`config.mk`:
```
export PLATFORM = ihp-sg13g2
export DESIGN_NAME = sync_debounce
export DESIGN_NICKNAME = d
export VERILOG_FILES = /design/src/rtl/sync_debounce_pkg.sv /design/src/rtl/sync_debounce_sync_chain.sv /design/src/rtl/sync_debounce.sv
export SDC_FILE = /design/constraint.sdc
export NUM_CORES = 1
export LEC_CHECK = 0
export ABC_AREA = 0
export BUFFER_PORTS_ARGS = -buffer_cell sg13g2_buf_2
export CORE_AREA = 25 25 88 91
export DETAILED_ROUTE_END_ITERATION = 6
export DIE_AREA = 0 0 113 116
export PLACE_DENSITY = 0.35
export SLEW_MARGIN = 10
export SYNTH_ARGS = -nofsm -noshare
export SYNTH_HDL_FRONTEND = slang
export SYNTH_SLANG_ARGS = --single-unit
```
`constraint.sdc`:
```
create_clock -name clk -period 1.6 [get_ports clk]
set_clock_uncertainty 0.15 [all_clocks]
set_input_delay 0.32 -clock clk [delete_from_list [all_inputs] [get_ports clk]]
set_output_delay 0.32 -clock clk [all_outputs]
set_load 0.01 [all_outputs]
```
`src/rtl/sync_debounce_pkg.sv`:
```
// sync_debounce_pkg: shared state encoding and width helper for the debouncer
package sync_debounce_pkg;
  typedef enum logic {ST_STABLE = 1'b0, ST_CHECK = 1'b1} state_e;
  function automatic int clog2(input int v);
    int r;
    r = 0;
    while ((1 << r) < v) r++;
    return r;
  endfunction
endpackage

```
`src/rtl/sync_debounce_sync_chain.sv`:
```
// sync_chain: multi-flop synchroniser for an asynchronous single-bit input
module sync_chain #(
  parameter int   DEPTH   = 2,
  parameter logic RST_VAL = 1'b0
) (
  input  logic clk,
  input  logic rst,
  input  logic d_i,
  output logic q_o
);
  logic [DEPTH-1:0] sr_q;
  always_ff @(posedge clk) sr_q <= !rst ? {DEPTH{RST_VAL}} : {sr_q[DEPTH-2:0], d_i};
  assign q_o = sr_q[DEPTH-1];
endmodule

```
`src/rtl/sync_debounce.sv`:
```
// sync_debounce: synchronise a raw input and accept a new level only after
// STABLE_CYCLES consecutive enabled samples, with rise/fall pulses
module sync_debounce
  import sync_debounce_pkg::*;
#(
  parameter int   SYNC_STAGES   = 2,
  parameter int   STABLE_CYCLES = 16,
  parameter logic INIT_LEVEL    = 1'b0,
  localparam int  CNT_W         = clog2(STABLE_CYCLES) + 1
) (
  input  logic clk,
  input  logic rst,
  input  logic din,
  input  logic sample_en,
  output logic dout,
  output logic rise,
  output logic fall,
  output logic busy
);
  localparam logic [CNT_W-1:0] LAST = CNT_W'(STABLE_CYCLES - 1);
  logic sync_out;
  state_e state_q, state_d;
  logic [CNT_W-1:0] cnt_q, cnt_d;
  logic dout_q, dout_d, rise_q, rise_d, fall_q, fall_d;
  sync_chain #(.DEPTH(SYNC_STAGES), .RST_VAL(INIT_LEVEL)) u_sync (
    .clk(clk),
    .rst(rst),
    .d_i(din),
    .q_o(sync_out)
  );
  // A mismatch first moves to CHECK; counting starts on the following samples
  always_comb begin
    state_d = state_q;
    cnt_d   = cnt_q;
    dout_d  = dout_q;
    rise_d  = 1'b0;
    fall_d  = 1'b0;
    if (sync_out == dout_q) begin
      state_d = ST_STABLE;
      cnt_d   = '0;
    end else if (state_q == ST_STABLE) begin
      state_d = ST_CHECK;
    end else if (sample_en) begin
      if (cnt_q == LAST) begin
        dout_d  = sync_out;
        rise_d  = sync_out;
        fall_d  = !sync_out;
        cnt_d   = '0;
        state_d = ST_STABLE;
      end else begin
        cnt_d = cnt_q + CNT_W'(1);
      end
    end
  end
  always_ff @(posedge clk) begin
    if (!rst) begin
      state_q <= ST_STABLE;
      cnt_q   <= '0;
      dout_q  <= INIT_LEVEL;
      rise_q  <= 1'b0;
      fall_q  <= 1'b0;
    end else begin
      state_q <= state_d;
      cnt_q   <= cnt_d;
      dout_q  <= dout_d;
      rise_q  <= rise_d;
      fall_q  <= fall_d;
    end
  end
  assign dout = dout_q;
  assign rise = rise_q;
  assign fall = fall_q;
  assign busy = state_q == ST_CHECK;
endmodule
```
==> results of run 1 <==
-- cells in the mapped netlist, drive strengths merged --
cell type,instances
o21ai,1
nor4,1
nand4,1
xnor2,1
nand3b,1
and4,2
mux2,1
nor3,1
nand3,2
xor2,3
and2,4
and3,1
nand2,3
inv,2
a21oi,1
dfrbpq,11
tiehi,1
nor2,4
-- sequential cells by signal, summed over array words and instances (netlist names) --
register and cells:
dout 1, busy 1, u_sync.sr_q 2, rise 1, cnt_q 5, fall 1
-- metal layers --
metal / global-route usage / share of wire / vias to the layer above
Metal1: - / - / 178
Metal2: 0.0383 / 0.58 / 121
Metal3: 0.0207 / 0.41 / 2
Metal4: 0 / 0.014 / 0
Metal5: 0 / 0 / -
-- power by group through the flow --
stage          clock network, mW  registers, mW  logic (mW)
5_1_grt                    0.113          0.371      0.0122
2_1_floorplan                  0          0.380     0.00530
4_1_cts                    0.104          0.372      0.0105
3_5_place_dp                   0          0.380      0.0104
3_3_place_gp                   0          0.380      0.0103
6_report                  0.0982          0.372      0.0107
-- final timing paths --
| check | end | depth (start not counted) |
|---|---|---|
| worst max register to register | dout | 3 |
| worst min-delay path | u_sync.sr_q[1] | 1 |
| worst max-delay path | dout | 3 |
| worst min register to register | u_sync.sr_q[1] | 1 |
-- cell type report --
| cell class | count | area, sq um |
|---|---|---|
| clock buffers | 3 | 27.2 |
| clock inverters | 1 | 5.44 |
| fillers | 290 | 2990 |
| inverters | 2 | 10.9 |
| multi-input cells | 27 | 292 |
| flip-flops and latches | 11 | 539 |
| tie cells | 11 | 79.8 |
| repair buffers | 7 | 63.5 |
-- logic make-up (layout without fill, tap and decap cells) --
logic type	Yosys count	after routing
muxes	1	1
AOI/OAI and AO/OA	2	2
and+or+nand+nor	20	20
xor gates and xnor gates	4	4
buffers and inverters	2	13
DFF	11	11
other	1	11
-- through the flow --
stage	instances	instance area, sq um
floorplan	51	922
global placement	58	985
detailed placement	58	985
CTS	62	1020
global route	62	1020
finish	62	1020
==> flow_summary.ini, run 1 <==
[detailed_routing]
wl_metal4_um = 17
dr_wl_metal3_um = 484
initialDrtViolationCount = 19
wl_per_cell_um = 19.2
wl_um = 1190
ant_nets = 0
drcViolationCount = 0
wl_metal2_um = 691
viasPerCell = 4.85
dr.pass1.iters = 3
num_vias = 301

[global_route]
grt_pass1_wl_um = 1840
gr-total-overflow = 0
grt_pass1_vias = 303
grt_usage = 0.0143
grt_max_degree = 7
antenna_found_initial = 0

[sta]
grt_setup_unrepaired = no
worst_slack_ns = 0.564
hold_viol = 0
worst_pin_slew_ns = 0.180
setup_viol = 0
finalSetupTns_ns = 0
max_freq_mhz = 965
min_period_over_period = 0.648
fin_crit_ns = 1.04
drv_fanout = 0
finalMaxSlewViolations = 0
whs_ns = 0.118
slew_headroom = 0.928

[pwr]
netSwitchingPower_mw = 0.0665
internal_power_mw = 0.415
powerDensity_nw_per_um2 = 473
fin_total_pwr_mw = 0.481
combinationalPowerShare = 0.022
vdd_drop_max_mv = 1.86
leakage_nw = 186
pwr-share-clk = 0.204
netSwitchingFraction = 0.138
seqPwrFrac = 0.774

[synth]
synth_compound_area_frac = 0.0214
synthMuxAreaShare = 0.0214
netlist_instances = 41
yosysWarningCount = 1
synth_top_cell_by_area = dfrbpq_1
synth_simple_gate_area_frac = 0.233
synth_comb_area_leader = simple AND/OR/NAND/NOR gates
synth-xor-area-share = 0.0684
synth.distinct_cells = 18
ys_seq_area_frac = 0.635
ys_ff_latch = 11
synthTopCellsByArea = dfrbpq_1 (63%), xor2_1 (5.1%), and2_1 (4.3%), and4_1 (3.4%), nor2_1 (3.4%)
mappedNetlistArea_sq_um = 849
synth_top_area_share = 0.635
syn_area_per_cell_sq_um = 20.7

[setup_path]
r2r_slack_ns = 0.56
worstSetupStartpoint = busy
critPathTopFamily = simple AND/OR/NAND/NOR gates
crit_buf_inv = 0
slowest_stage = dfrbpq_1
cp_cell_sequence = nand4_1, nor3_2, mux2_1
worst_r2r_startpoint = busy
crit_fanout = 5
worst-setup-path-type = reg -> reg
critPathArrivalTime_ns = 0.94
crit_required_ns = 1.51
end_kind = flip-flop
cp-start-kind = flip-flop
worst_path_largest_cell_delay_ns = 0.23

[floorplan]
design.core.area_sq_um = 4010
io_pins = 8
start_util = 0.212
num_rows = 17
die_area_sq_um = 13100
die_y_um = 116
die_w_um = 113
tap_cells = 0

[cts]
cts-resized-gates = 0
numCtsBuffers = 3
cts_sinks = 11
cts_tree = done
hold_buffers = 0
clockBufferDepth = 2
htreeDepth = 1
cts-root-buf = buf_2
worstSkewPairLatency_ns = 0.17
postCtsSetupBuffers = 0
cts.clk_slew.worst_paths_ns = 0.07

[placement]
gp_congestion = 0.464
pre_cts_ws_ns = 0.384
port_buffers = 7
dp_hpwl_um = 952

[worst_hold_path]
hp-start = u_sync.sr_q[0]
hp-class = reg -> reg

[finish]
fin_nets = 67
drive_above_1_share = 0.177
area_growth_pct = 19.9
diodes = 0
final_util = 0.254
mostFrequentLayoutCells = dfrbpq_1 (11), tiehi (11), buf_2 (10)

[status]
status = finished, final reports clean

[run]
cap_violations = 0
(Power assumes the default switching activity.)
==> run 2: changes to the inputs <==
--- a/config.mk
+++ b/config.mk
@@ -5,12 +5,12 @@
 export SDC_FILE = /design/constraint.sdc
 export NUM_CORES = 1
 export LEC_CHECK = 0
-export ABC_AREA = 0
+export ABC_AREA = 1
 export BUFFER_PORTS_ARGS = -buffer_cell sg13g2_buf_2
 export CORE_AREA = 25 25 88 91
 export DETAILED_ROUTE_END_ITERATION = 6
 export DIE_AREA = 0 0 113 116
-export PLACE_DENSITY = 0.35
+export PLACE_DENSITY = 0.36
 export SLEW_MARGIN = 10
 export SYNTH_ARGS = -nofsm -noshare
 export SYNTH_HDL_FRONTEND = slang
==> constraint.sdc (replaced) <==
create_clock -name clk -period 0.9 [get_ports clk]
set_clock_uncertainty 0.15 [all_clocks]
set_input_delay 0.18 -clock clk [delete_from_list [all_inputs] [get_ports clk]]
set_output_delay 0.18 -clock clk [all_outputs]
set_load 0.01 [all_outputs]
==> run 2 against run 1 <==
Total power grew 80%. Global-route usage is essentially flat. Flip-flop and latch count is the same. Hold slack lost 0.0058 ns. Die area is the same. Final cell count grew 29%. Critical path type unchanged.
==> flow_summary.ini, run 2 <==
[status]
status = finished, final reports clean

[detailed_routing]
top_layer = Metal3
wl_per_cell_um = 15.7
num_vias = 344
wl_metal4_um = 0
viasPerCell = 4.30
wl_um = 1260
drcViolationCount = 0
ant_nets = 0
initialDrtViolationCount = 16
wl_metal2_um = 711
dr.pass1.iters = 4
dr_wl_metal3_um = 547

[pwr]
powerDensity_nw_per_um2 = 756
leakage_nw = 181
vdd_drop_max_mv = 3.44
fin_total_pwr_mw = 0.867

[floorplan]
die_w_um = 113
design.core.area_sq_um = 4010
die_y_um = 116
io_pins = 8
num_rows = 17
start_util = 0.214
die_area_sq_um = 13100
tap_cells = 0

[synth]
synthTopCellsByArea = dfrbpq_1 (63%), nand2_1 (5.1%), nor2_1 (4.2%), nor3_1 (4.2%), inv_1 (3.2%)
netlist_instances = 48
mappedNetlistArea_sq_um = 860
ys_ff_latch = 11
syn_area_per_cell_sq_um = 17.9
yosysWarningCount = 1
synth_top_cell_by_area = dfrbpq_1
synth_top_area_share = 0.627
synth.top_cells.by_count = dfrbpq_1 (11), nand2_1 (6), inv_1 (5), nor2_1 (5), nor3_1 (4)
synth.distinct_cells = 16
ys_seq_area_frac = 0.627
synth-main-ff-cell = dfrbpq_1
yosysMostFrequentCell = dfrbpq_1

[placement]
port_buffers = 7
place_inst = 73
gp_congestion = 0.478
dp_hpwl_um = 976

[finish]
multi_input_area_sq_um = 308
reg_top3 = cnt_q (5), u_sync.sr_q (2)
nFillCells = 282
fin_nets = 85
drive_above_1_share = 0.313
regArea_sq_um = 543
mostFrequentLayoutCells = tiehi (11), buf_2 (11), dfrbpq_1 (9), buf_1 (9)
largest_register = cnt_q
diodes = 0
area_growth_pct = 33.3
final_util = 0.286
final_cells = 80
largest_register_ffs = 5

[setup_path]
worst_r2r_startpoint = cnt_q[1]
end_kind = flip-flop
crit_fanout = 6
r2r_slack_ns = 0.008
worstRegToRegCells = 5
endpoint = busy
worstSetupStartpoint = cnt_q[1]
critPathArrivalTime_ns = 0.81
worst-setup-path-type = reg -> reg
cp-start-kind = flip-flop
r2r-end = busy
crit_required_ns = 0.82

[cts]
htreeDepth = 1
worstSkewPairLatency_ns = 0.17
numCtsBuffers = 3
cts_tree = done
cts-root-buf = buf_2
cts.clk_slew.worst_paths_ns = 0.07
cts_sinks = 11
clockBufferDepth = 2

[global_route]
grt_pass1_vias = 326
grt_pass1_wl_um = 1870
gr-total-overflow = 0
antenna_found_initial = 0
grt_usage = 0.0139
grt_max_degree = 7

[worst_hold_path]
hp-class = in -> reg

[sta]
slew_headroom = 0.951
grt_setup_unrepaired = yes
finalMaxSlewViolations = 0
drv_fanout = 0
max_freq_mhz = 1120
worst_pin_slew_ns = 0.122
min_period_over_period = 0.991
setup_viol = 0
finalSetupTns_ns = 0
hold_viol = 0
fin_crit_ns = 0.892

[run]
cap_violations = 0
run 2: changes by cell type after synthesis, moves of 2 or more:
cell,delta
nor3_1,+4
and2_1,-2
and4_1,-2
nor2b_1,+2
nand2_2,+2
inv_1,+3
xor2_1,-3
nor2_2,+2
nor2b_2,+2
nand2_1,+3
run 2: cell type report:
class | count | share of cell area
clock buffers | 3 | 0.0237
multi-input cells | 31 | 0.269
clock inverters | 1 | 0.00475
inverters | 5 | 0.0253
flip-flops and latches | 11 | 0.473
repair buffers | 18 | 0.134
tie cells | 11 | 0.0696
run 2: power by group:
part           switching [mW]  internal (mW)
Combinational          0.0151         0.0131
Clock                   0.106         0.0701
Sequential            0.00144          0.661
run 2: repair_timing:
item | CTS | global route
resized for setup | 2 | 6
pin swaps | 0 | 4
setup endpoints to repair | 2 | 9
gates cloned | 0 | 0
hold endpoints to repair | 1 | 0
hold buffers | 1 | 0
setup buffers | 0 | 2
run 2: cells by family (layout without fill, tap and decap cells):
kind of cell	count (synthesis)	in the layout	share of synthesized area
compound gates	2	2	0.0211
xor+xnor	1	1	0.0169
buf+inv	5	27	0.0316
flops	11	11	0.627
other cells	1	11	0.00844
simple gates	28	28	0.295
run 2: worst max-delay path: stages (launching register included):
cell and delay (ns):
dfrbpq_1 0.21, nand2_2 0.06, nor2_2 0.12, nand2_2 0.11, buf_1 0.09, and2_1 0.06
run 2: layer usage:
metal | track usage | up-vias
Metal2 | 0.0331 | 135
Metal1 | - | 209
Metal4 | 0 | 0
Metal3 | 0.0232 | 0
Metal5 | 0 | -
run 2: metrics by stage:
stage	setup slack [ns]	instance area, sq um	hold WS (ns)
finish	0.00845	1150	0.113
global route	-0.0481	1150	0.110
CTS	0.00457	1110	0.109
detailed placement	-0.0297	1050	0.0963
global placement	-0.0292	1050	0.0957
floorplan	0.0548	933	0.0888
run 2: worst min-delay path by stage:
stage                   startpoint             end  cells after the start
detailed placement  u_sync.sr_q[0]  u_sync.sr_q[1]                      2
global route                   rst            busy                      3
finish                         rst            busy                      3
CTS                            rst            busy                      3
floorplan           u_sync.sr_q[0]  u_sync.sr_q[1]                      2
global placement    u_sync.sr_q[0]  u_sync.sr_q[1]                      2
